[config.mk]
export PLATFORM = ihp-sg13g2
export DESIGN_NAME = hs_sink_fifo
export DESIGN_NICKNAME = d
export VERILOG_FILES = /design/src/rtl/hs_sink_fifo.sv
export SDC_FILE = /design/constraint.sdc
export NUM_CORES = 1
export LEC_CHECK = 0
export BUFFER_PORTS_ARGS = -buffer_cell sg13g2_buf_2
export CAP_MARGIN = 20
export CELL_PAD_IN_SITES_DETAIL_PLACEMENT = 0
export CELL_PAD_IN_SITES_GLOBAL_PLACEMENT = 1
export CORE_MARGIN = 24
export CORE_UTILIZATION = 49
export CTS_CLUSTER_SIZE = 6
export DETAILED_ROUTE_END_ITERATION = 6
export GPL_TIMING_DRIVEN = 0
export PLACE_DENSITY_LB_ADDON = 0.08
export SYNTH_ARGS = -nofsm -noshare
export SYNTH_HDL_FRONTEND = slang
export SYNTH_SLANG_ARGS = --single-unit
[constraint.sdc]
create_clock -name clk -period 1.2 [get_ports clk]
set_input_delay 0.3 -clock clk [delete_from_list [all_inputs] [get_ports clk]]
set_output_delay 0.3 -clock clk [all_outputs]
set_load 0.05 [all_outputs]
[src/rtl/hs_sink_fifo.sv]
// hs_sink_fifo
// ------------
// Clocked sink for one branch of an asynchronous fork. It takes a four-phase
// bundled-data request, stores each token in a small FIFO and presents the
// tokens to clocked logic over a valid/ready interface. When the FIFO is full
// the acknowledge is held back, which stalls the upstream self-timed pipeline.
//
// Ports:
//   clk        system clock
//   rst        asynchronous, active-high reset
//   req_in     four-phase request from the fork branch (asynchronous to clk)
//   ack_in     four-phase acknowledge back to the fork branch (registered)
//   data_in    bundled data, stable while req_in is high and ack_in is low
//   data_out   FIFO head, first-word-fall-through (don't-care when !valid_out)
//   valid_out  FIFO holds at least one token
//   ready_in   consumer takes the head this cycle
//   count      current FIFO occupancy
module hs_sink_fifo #(
    parameter int WIDTH       = 8,
    parameter int DEPTH       = 4,
    parameter int SYNC_STAGES = 2
) (
    input  logic                       clk,
    input  logic                       rst,
    input  logic                       req_in,
    output logic                       ack_in,
    input  logic [WIDTH-1:0]           data_in,
    output logic [WIDTH-1:0]           data_out,
    output logic                       valid_out,
    input  logic                       ready_in,
    output logic [$clog2(DEPTH+1)-1:0] count
);

    localparam int AW = $clog2(DEPTH);
    localparam int CW = $clog2(DEPTH + 1);
    localparam logic [CW-1:0] FULL_C = CW'(DEPTH);

    typedef enum logic [0:0] {
        IDLE     = 1'b0,
        ACK_HIGH = 1'b1
    } state_t;

    logic [SYNC_STAGES-1:0] sync_r;
    logic                   req_s;
    state_t                 state_r;
    state_t                 state_s;
    logic                   ack_r;
    logic                   ack_s;
    logic                   push_s;
    logic                   pop_s;
    logic                   full_s;
    logic [CW-1:0]          count_r;
    logic [CW-1:0]          count_s;
    logic                   valid_r;
    logic                   valid_s;
    logic [AW-1:0]          wr_ptr_r;
    logic [AW-1:0]          rd_ptr_r;
    logic [WIDTH-1:0]       mem_r [DEPTH];

    // Request synchronizer; data_in is not synchronized because the bundling
    // constraint keeps it stable for the whole time req_s can be seen high.
    always_ff @(posedge clk or posedge rst) begin
        if (rst) begin
            sync_r <= '0;
        end else begin
            sync_r <= {sync_r[SYNC_STAGES-2:0], req_in};
        end
    end

    assign req_s  = sync_r[SYNC_STAGES-1];

    // Full is judged on the registered occupancy, so a pop in the same cycle
    // cannot open a slot for a push until the following cycle.
    assign full_s = (count_r == FULL_C);
    assign pop_s  = valid_r & ready_in;

    // Handshake FSM: next state, next acknowledge and the write strobe.
    always_comb begin
        state_s = state_r;
        ack_s   = ack_r;
        push_s  = 1'b0;
        case (state_r)
            IDLE: begin
                if (req_s && !full_s) begin
                    push_s  = 1'b1;
                    state_s = ACK_HIGH;
                    ack_s   = 1'b1;
                end else begin
                    state_s = IDLE;
                    ack_s   = 1'b0;
                end
            end
            ACK_HIGH: begin
                // Leaving only on a low req_s makes a second capture of the
                // same token impossible.
                if (!req_s) begin
                    state_s = IDLE;
                    ack_s   = 1'b0;
                end else begin
                    state_s = ACK_HIGH;
                    ack_s   = 1'b1;
                end
            end
            default: begin
                state_s = IDLE;
                ack_s   = 1'b0;
            end
        endcase
    end

    // Next occupancy and the matching non-empty flag.
    always_comb begin
        count_s = count_r;
        case ({push_s, pop_s})
            2'b10:   count_s = count_r + CW'(1);
            2'b01:   count_s = count_r - CW'(1);
            default: count_s = count_r;
        endcase
        valid_s = (count_s != CW'(0));
    end

    // Control registers: FSM state, acknowledge, occupancy and pointers.
    always_ff @(posedge clk or posedge rst) begin
        if (rst) begin
            state_r  <= IDLE;
            ack_r    <= 1'b0;
            count_r  <= '0;
            valid_r  <= 1'b0;
            wr_ptr_r <= '0;
            rd_ptr_r <= '0;
        end else begin
            state_r <= state_s;
            ack_r   <= ack_s;
            count_r <= count_s;
            valid_r <= valid_s;
            // Pointers wrap naturally because DEPTH is a power of two.
            if (push_s) begin
                wr_ptr_r <= wr_ptr_r + AW'(1);
            end
            if (pop_s) begin
                rd_ptr_r <= rd_ptr_r + AW'(1);
            end
        end
    end

    // Token storage; deliberately not reset.
    always_ff @(posedge clk) begin
        if (push_s) begin
            mem_r[wr_ptr_r] <= data_in;
        end
    end

    assign ack_in    = ack_r;
    assign valid_out = valid_r;
    assign count     = count_r;
    assign data_out  = mem_r[rd_ptr_r];

endmodule

==> results of run 1 <==
==> flip-flops by register name, summed over array words and instances (netlist names) <==
| name | count |
|---|---|
| count | 3 |
| mem_r | 32 |
| wr_ptr_r | 2 |
| rd_ptr_r | 2 |
| sync_r | 2 |
| valid_out | 1 |
| ack_in | 1 |
==> worst max-delay path by stage <==
stage / cells past startpoint / slack (ns) / end / startpoint
detailed placement: 4 / -0.24 / data_out[2] / rd_ptr_r[0]
finish: 3 / 0.009 / data_out[2] / rd_ptr_r[0]
global placement: 3 / -0.14 / data_out[1] / rd_ptr_r[0]
CTS: 3 / -0.01 / data_out[2] / rd_ptr_r[0]
global route: 3 / -0.05 / data_out[2] / rd_ptr_r[0]
floorplan: 5 / 0.0007 / mem_r[2][0] / ack_in
==> timing repair <==
item | CTS | global route
resized for setup | 19 | 4
setup buffers | 5 | 2
cloned | 0 | 0
setup endpoints to repair | 40 | 40
pin swaps | 3 | 0
hold buffers | 0 | 0
==> through the flow <==
| step | setup TNS (ns) | utilization | total power, mW |
|---|---|---|---|
| final | 0 | 0.6594 | 6.183 |
| after global routing | -0.2627 | 0.6594 | 6.474 |
| after CTS | -0.01122 | 0.6535 | 6.160 |
| after detailed placement | -6.185 | 0.5999 | 5.265 |
| after global placement | -3.413 | 0.5924 | 5.160 |
| after floorplan | 0 | - | 4.703 |
==> power breakdown <==
| part | internal [mW] | switching, mW |
|---|---|---|
| Sequential | 2.85 | 0.263 |
| Clock | 0.288 | 0.319 |
| Combinational | 1.32 | 1.14 |
| Total | 4.46 | 1.73 |
==> cells in the mapped netlist, types with 2 or more instances <==
library cell	number	share of area
dfrbpq_1	43	0.59
mux2_1	32	0.16
mux4_1	8	0.086
xnor2_1	5	0.020
buf_1	4	0.0082
inv_1	4	0.0061
o21ai_1	4	0.010
a21oi_1	3	0.0077
nor3_2	3	0.014
nand2_1	2	0.0041
nand2b_1	2	0.0051
nand3_1	2	0.0051
nand4_1	2	0.0061
nor2_1	2	0.0041
==> worst register-to-register path: stages (launching register included) <==
cell and delay (ns):
dfrbpq_1 0.20, nor2b_2 0.12, buf_4 0.12, o21ai_1 0.05, buf_4 0.10, nand3b_1 0.15
buf_8 0.13, mux2_1 0.14
==> cells by family after synthesis <==
| family | after synthesis | synth area share |
|---|---|---|
| simple gates | 23 | 0.07099 |
| compound gates | 9 | 0.02502 |
| other cells | 1 | 0.002043 |
| xor+xnor | 6 | 0.02452 |
| mux | 41 | 0.2549 |
| buf+inv | 12 | 0.02962 |
| flops | 43 | 0.5930 |
==> routing by layer <==
layer | vias up | global-route usage | wire (um)
Metal5 | - | 0 | 0
Metal4 | 0 | 0 | 32
Metal3 | 6 | 0.06924 | 2287
Metal2 | 522 | 0.1219 | 3274
Metal1 | 665 | - | -
==> final cells by class <==
| class | count | area (um2) | share of cell area |
|---|---|---|---|
| Multi-Input combinational cell | 79 | 1334 | 0.2999 |
| Tie cell | 32 | 232.2 | 0.05222 |
| Inverter | 5 | 29.03 | 0.006528 |
| Buffer | 5 | 76.20 | 0.01714 |
| Clock buffer | 9 | 130.6 | 0.02938 |
| Sequential cell | 43 | 2108 | 0.4741 |
| Clock inverter | 5 | 27.22 | 0.006120 |
| Timing Repair Buffer | 38 | 509.8 | 0.1146 |
==> results by group, run 1 <==
Clock tree
  – Clock tree buffer depth: 2
  – H-tree depth: 3
  – Root buffer cell: buf_4
  – Clk slew on worst S/H paths: about 0.05 ns
  – TritonCTS clock tree: built
  – Clk sinks: 43
  – CTS Buf Count: 9
  – Worst-Skew Late Latency: roughly 0.22 ns

Synthesis
  – Ys Warns: 1
  – Seq/Total Area, Yosys: 0.5930
  – Post-synth top flop: dfrbpq_1
  – Synth Cell Area: 3553 um2
  – Mapped Cells: 135
  – Mean post-synth cell area: 26.32 um2
  – Synth unique cells: 33
  – Yosys reg bits: 43

Global route
  – First-pass GRT wire length: 8769 um
  – Vias in the first global route: ~1300
  – Initial antenna violation count: 0
  – Global Route Usage Sum: 0.04627
  – Overflow after GRT: 0
  – Largest net degree at the start of global routing: 9

Cells and area
  – Share of cells above drive strength 1: 0.2407
  – Non-Filler Cell Area, Final: roughly 4400 um2
  – # fillers: 309
  – Area growth from synthesis to layout: 25.18%
  – N_diodes: 0
  – Final non-filler cell total: 216
  – Most common cell after layout, fill and taps aside: dfrbpq_1
  – Most frequent cells in the layout: 42 x dfrbpq_1, 32 x mux2_1, 32 x tiehi
  – Nets: 225

Routing
  – Routed vias: 1193
  – 1st-pass router iterations: 3
  – Antenna-violating nets left: 0
  – WL/cell: ~26 um
  – DRC marker count from the first detailed-route iteration: 101
  – DR vias/cell: 5.523
  – DRC Markers: 0
  – Total routed wirelength: 5594 um

Worst setup path
  – CP delay by family, top: multiplexers
  – Critical path's slowest cell: mux4_1
  – CP Capture Type: output pin
  – Buffer and inverter count on the worst path: 2
  – Arrival time worst endpoint: around 0.89 ns
  – Critical path cell sequence: buf_16, mux4_1, buf_4
  – Worst R2R Setup Slack: 0.07 ns
  – Crit Path Max Fanout: 7
  – Crit Path Category: register to output pin
  – Critical path required time: around 0.90 ns
  – Startpoint Class: register
  – Critical path's largest stage delay: 0.23 ns
  – Reg2Reg Launch Point: sync_r[1]
  – R2R Path End: mem_r[0][1]
  – Worst r2r path cells: 7

Timing
  – RSZ-0062 raised after global routing: true
  – Minimum clock period: 1.191 ns
  – Setup Viol. Count Final: 0
  – Clock skew: 0.002645 ns
  – Slew @ Worst Pin: 0.2290 ns
  – Relative slew slack: 0.9087
  – FMAX: 0.8394 GHz
  – Final period util: 0.9928
  – WHS: 0.1576 ns
  – Final Hold Fails: 0
  – Max-fanout violation count: 0
  – Pins over their slew limit: 0
  – Final WS setup: 0.008648 ns

Power and ir drop
  – PwrDens: ~1400 nW/um2
  – P_leak: 175.2 nW
  – Peak supply drop: 24.92 mV

Floorplanning
  – Die area: 17730 um2
  – Row count: 21
  – Ports: 25
  – Well Taps: 0
  – Core area: approximately 6700 um2
  – Die H: 133.2 um
  – Initial Util: 0.5268
  – Die Span X: 133.2 um

Placed design
  – Final HPWL DP: 4161 um
  – GPL Wtd Cong: about 0.48
  – Number of instances in the placed design: 197
  – DP Area: 4046 um2
  – Dpl ws: -0.2384 ns
  – IO Port Bufs: 24

Hold path
  – Hold Crit Start: req_in
  – Hold WC Path Type: input port to register
  – Hold path depth: 1
  – Worst hold path endpoint: sync_r[0]

Outcome
  – Status: complete, no violations

Job
  – Max Cap Viol: 0
Power figures use the tool's default switching activity.
==> inputs of run 2 (changes only) <==
BUFFER_PORTS_ARGS = default   (was -buffer_cell sg13g2_buf_2)
CORE_UTILIZATION = 52   (was 49)
DONT_BUFFER_PORTS = 1   (was default)
MAX_ROUTING_LAYER = Metal4   (was default)
==> results by group, run 2 (synthesized netlist as in run 1, its figures left out) <==
Cells and area
  – Most frequent cells in the layout: 37 x dfrbpq_1, 32 x mux2_1, 32 x tiehi
  – Non-Filler Cell Area, Final: 4215 um2
  – Seq. cell area: 2117 um2
  – N_diodes: 0
  – Largest register FFs: 32
  – Nets: 203
  – Area growth from synthesis to layout: 18.64%
  – Biggest register: mem_r
  – Share of cells above drive strength 1: 0.1701
  – Most common cell after layout, fill and taps aside: dfrbpq_1
  – Footprint of the multi-input gates: between 1000 and 1500 um2
  – Fin util: 0.6431
  – # fillers: around 320

Worst setup path
  – CP Capture Type: output pin
  – Critical path required time: 0.90 ns
  – Worst r2r path cells: 7
  – Arrival time worst endpoint: 0.90 ns
  – Reg2Reg Launch Point: ack_in
  – Critical path's largest stage delay: 0.36 ns
  – Startpoint Class: register
  – R2R Path End: mem_r[0][4]
  – Worst R2R Setup Slack: 0.05 ns
  – Crit Path Max Fanout: 7
  – Worst Setup EP: data_out[5]
  – Critical Path Stages: 2
  – Buffer and inverter count on the worst path: 1
  – Critical path's slowest cell: mux4_1
  – CP delay by family, top: multiplexers
  – Crit Path Category: register to output pin
  – Critical path cell sequence: buf_16, mux4_1
  – CP startpoint: rd_ptr_r[0]

Routing
  – WL/cell: 28.50 um
  – Antenna-violating nets left: 0
  – Total routed wirelength: between 5000 and 6000 um
  – Detail Route Metal4 WL: 46 um
  – Routed vias: about 1200
  – DRC Markers: 0
  – DR WL Metal3: between 2000 and 2500 um
  – DR vias/cell: 5.995
  – Metal2 Wirelength: 3164 um
  – DRC marker count from the first detailed-route iteration: 51
  – 1st-pass router iterations: 4

Global route
  – Initial antenna violation count: 0
  – Vias in the first global route: 1259
  – Global Route Usage Sum: 0.06597
  – Largest net degree at the start of global routing: 9
  – Overflow after GRT: 0
  – First-pass GRT wire length: between 8000 and 9000 um

Timing
  – Pins over their slew limit: 0
  – Clock skew: 0.002617 ns
  – Max-fanout violation count: 0
  – RSZ-0062 raised after global routing: true
  – FMAX: 0.8332 GHz
  – Setup Viol. Count Final: 1
  – Relative slew slack: 0.9039
  – Final period util: 1.000
  – Minimum clock period: between 1 and 1.5 ns
  – Final Hold Fails: 0
  – Final WS setup: -0.0001452 ns
  – Slew @ Worst Pin: ~0.24 ns

Clock tree
  – Clk sinks: 43
  – Root buffer cell: buf_4
  – Clk slew on worst S/H paths: 0.04 ns
  – CTS Buf Count: 9
  – TritonCTS clock tree: built
  – Clock tree buffer depth: 2
  – Worst-Skew Late Latency: approximately 0.22 ns
  – H-tree depth: 3

Floorplanning
  – Die H: about 130 um
  – Row count: 21
  – Die Span X: 130.7 um
  – Core area: 6554 um2
  – Initial Util: 0.5421
  – Well Taps: 0
  – Ports: 25
  – Die area: between 15000 and 20000 um2

Power and ir drop
  – Peak supply drop: 4.954 mV
  – Flop pwr share: 0.554
  – P_leak: around 170 nW
  – Gate power share: 0.341
  – Clk pwr share: 0.105
  – Sw power: 1.669 mW
  – Internal power: about 4.2 mW
  – Switching part of the total: 0.2860
  – PwrDens: 1384 nW/um2

Placed design
  – Final HPWL DP: 4030 um
  – IO Port Bufs: 0
  – Dpl ws: -0.3839 ns
  – DP Area: between 3000 and 4000 um2
  – GPL Wtd Cong: 0.5895

Outcome
  – Failing checks: negative setup slack
  – Status: complete, but fails checks

Hold path
  – Hold WC Path Type: input port to register

Job
  – Max Cap Viol: 0
## run 2: worst reg2reg max path: cells and delay by family (launching register included)
kind	cells	stage delay, ns
buf+inv	3	0.34
simple gates	2	0.24
mux	1	0.14
flops	1	0.26
compound gates	1	0.05
## run 2: worst min-delay path by stage
stage	from	to	slack, ns	cells after the start
floorplan	sync_r[0]	sync_r[1]	0.18	0
global placement	sync_r[0]	sync_r[1]	0.19	0
detailed placement	sync_r[0]	sync_r[1]	0.19	0
CTS	req_in	sync_r[0]	0.09	0
global route	req_in	sync_r[0]	0.07	0
finish	req_in	sync_r[0]	0.10	0
## run 2: layout make-up
| type | instances | area share |
|---|---|---|
| clock inverters | 5 | 0.006457 |
| inverters | 5 | 0.006888 |
| repair buffers | 15 | 0.06199 |
| flip-flops and latches | 43 | 0.5024 |
| multi-input cells | 79 | 0.3164 |
| tie cells | 32 | 0.05510 |
| plain buffers | 6 | 0.01980 |
| clock buffers | 9 | 0.03099 |
## run 2: what timing repair did
action	4_1_cts	5_1_grt
gates resized for setup	16	5
hold buffers	0	0
setup buffers	5	3
setup endpoints to repair	40	43
pin swaps	3	2
endpoints found under the hold margin	0	0
## run 2: routing by layer
metal,up-vias,share of wire,track usage
Metal3,19,0.42,0.06880
Metal2,526,0.57,0.1282
Metal1,618,-,-
Metal4,0,0.0083,0
Metal5,-,0,-
## run 2: power by group through the flow
stage / logic, mW / registers (mW) / clock network (mW)
after floorplan: 1.57 / 3.13 / 0
after global placement: 1.76 / 3.20 / 0
after detailed placement: 1.82 / 3.24 / 0
after CTS: 1.98 / 3.24 / 0.630
after global routing: 2.14 / 3.29 / 0.684
final: 1.99 / 3.23 / 0.610
## run 2: through the flow
step,hold slack (ns),power [mW],setup TNS (ns),cells
floorplan,0.1836,4.703,0,166
global placement,0.1906,4.954,-7.981,166
detailed placement,0.1897,5.057,-11.79,173
CTS,0.08799,5.854,-0.1557,191
global route,0.07163,6.114,-0.5120,194
finish,0.1005,5.835,-0.0001452,194
==> inputs of run 3 (changes only) <==
CTS_BUF_LIST = sg13g2_buf_16   (was default)
PLACE_DENSITY = 0.85   (was default)
PLACE_DENSITY_LB_ADDON = default   (was 0.08)
SKIP_CTS_REPAIR_TIMING = 1   (was default)
==> results by group, run 3 (synthesized netlist as in run 1, its figures left out) <==
Clock tree
  – Clock tree buffer depth: 2
  – Clk sinks: 43
  – Clk slew on worst S/H paths: 0.02 ns
  – H-tree depth: 3
  – CTS Buf Count: 9
  – Worst-Skew Late Latency: 0.16 ns
  – TritonCTS clock tree: built
  – Root buffer cell: buf_16

Timing
  – Final period util: 0.9597
  – Relative slew slack: 0.9046
  – Setup Viol. Count Final: 0
  – Slew @ Worst Pin: 0.2392 ns
  – FMAX: approximately 0.87 GHz
  – Minimum clock period: 1.152 ns
  – RSZ-0062 raised after global routing: false
  – Final Hold Fails: 0
  – Max-fanout violation count: 0
  – Pins over their slew limit: 0
  – WHS: 0.1705 ns
  – Clock skew: 0.001920 ns

Worst setup path
  – Arrival time worst endpoint: roughly 1.2 ns
  – Critical path's largest stage delay: 0.25 ns
  – Crit Path Max Fanout: 8
  – Critical path required time: 1.24 ns
  – CP Capture Type: register
  – Critical path's slowest cell: dfrbpq_2
  – Crit Path Category: register to register
  – Critical path cell sequence: buf_8, buf_8, o21ai_1, buf_4, nand3b_1, buf_8, mux2_1
  – Startpoint Class: register
  – Most frequent CP cell: buf_8

Floorplanning
  – Initial Util: 0.5421
  – Die Span X: 130.7 um
  – Row count: 21
  – Core area: 6554 um2
  – Die area: about 17000 um2
  – Ports: 25
  – Die H: 130.7 um
  – Well Taps: 0

Global route
  – Initial antenna violation count: 0
  – Largest net degree at the start of global routing: 9
  – Vias in the first global route: 1287
  – First-pass GRT wire length: between 8000 and 9000 um
  – Overflow after GRT: 0
  – Global Route Usage Sum: 0.06508

Cells and area
  – Biggest register: mem_r
  – Largest register FFs: 32
  – Fin util: 0.6822
  – N_diodes: 0
  – Non-Filler Cell Area, Final: 4471 um2
  – Nets: 200
  – # fillers: roughly 280
  – Most frequent cells in the layout: 37 x dfrbpq_1, 32 x mux2_1, 32 x tiehi
  – Area growth from synthesis to layout: 25.84%
  – Most common cell after layout, fill and taps aside: dfrbpq_1
  – Share of cells above drive strength 1: 0.1728

Placed design
  – DP Area: 3828 um2
  – Final HPWL DP: 4256 um
  – IO Port Bufs: 0
  – GPL Wtd Cong: 0.5982

Routing
  – Total routed wirelength: 5696 um
  – 1st-pass router iterations: 4
  – DRC Markers: 0
  – DR vias/cell: 6.089
  – DRC marker count from the first detailed-route iteration: 60
  – Routed vias: 1163
  – Antenna-violating nets left: 0
  – WL/cell: between 20 and 30 um

Power and ir drop
  – Flop pwr share: 0.479
  – Switching part of the total: 0.2668
  – Internal power: ~5.0 mW
  – Peak supply drop: 10.46 mV
  – PwrDens: between 1500 and 2000 nW/um2
  – Total Power: 6.788 mW
  – Clk pwr share: 0.228
  – P_leak: 170.6 nW
  – Sw power: 1.811 mW
  – Gate power share: 0.293

Outcome
  – Status: complete, no violations

Job
  – Max Cap Viol: 0

Hold path
  – Hold WC Path Type: input port to register
-- run 3: final cells by class --
cell class	count	area (um2)	share of cell area
buffer	6	83.46	0.01867
multi-input combinational	79	1334	0.2983
timing repair buffer	12	239.5	0.05357
clock inverter	5	27.22	0.006088
tie	32	232.2	0.05195
inverter	5	29.03	0.006494
clock buffer	9	408.2	0.09131
sequential	43	2117	0.4736
-- run 3: path summary, 6_finish.rpt --
check | slack, ns | cells past startpoint | from | to
setup / recovery | 0.05 | 7 | count[1] | mem_r[0][0]
hold / removal | 0.17 | 0 | req_in | sync_r[0]
setup reg to reg | 0.05 | 7 | count[1] | mem_r[0][0]
hold reg to reg | 0.19 | 0 | sync_r[0] | sync_r[1]
max in group asynchronous | 0.55 | 2 | rst | rd_ptr_r[0]
min in group asynchronous | 0.36 | 1 | rst | count[2]
-- run 3: power groups by stage --
stage	clock network (mW)	logic, mW	registers (mW)
2_1_floorplan	0	1.57	3.13
3_3_place_gp	0	1.75	3.20
3_5_place_dp	0	1.83	3.24
4_1_cts	1.57	1.84	3.23
5_1_grt	1.61	2.14	3.31
6_report	1.55	1.99	3.25
-- run 3: metrics by stage --
stage,setup WS (ns),instances,TNS [ns]
after floorplan,0.0006617,166,0
after global placement,-0.2451,166,-7.826
after detailed placement,-0.4125,173,-12.43
after CTS,-0.4332,187,-14.04
after global routing,0.003261,191,0
final,0.04830,191,0
-- run 3: per-layer routing --
layer / GRT usage / up-vias / wire (um)
Metal5: - / - / 0
Metal4: 0 / 0 / 13
Metal3: 0.07595 / 6 / 2446
Metal2: 0.1160 / 546 / 3235
Metal1: - / 611 / -
-- run 3: critical path, delay by kind of cell (launching register included) --
family	cells	cell delay (ns)
buf+inv	4	0.43
flops	1	0.25
compound gates	1	0.10
mux	1	0.16
simple gates	1	0.09
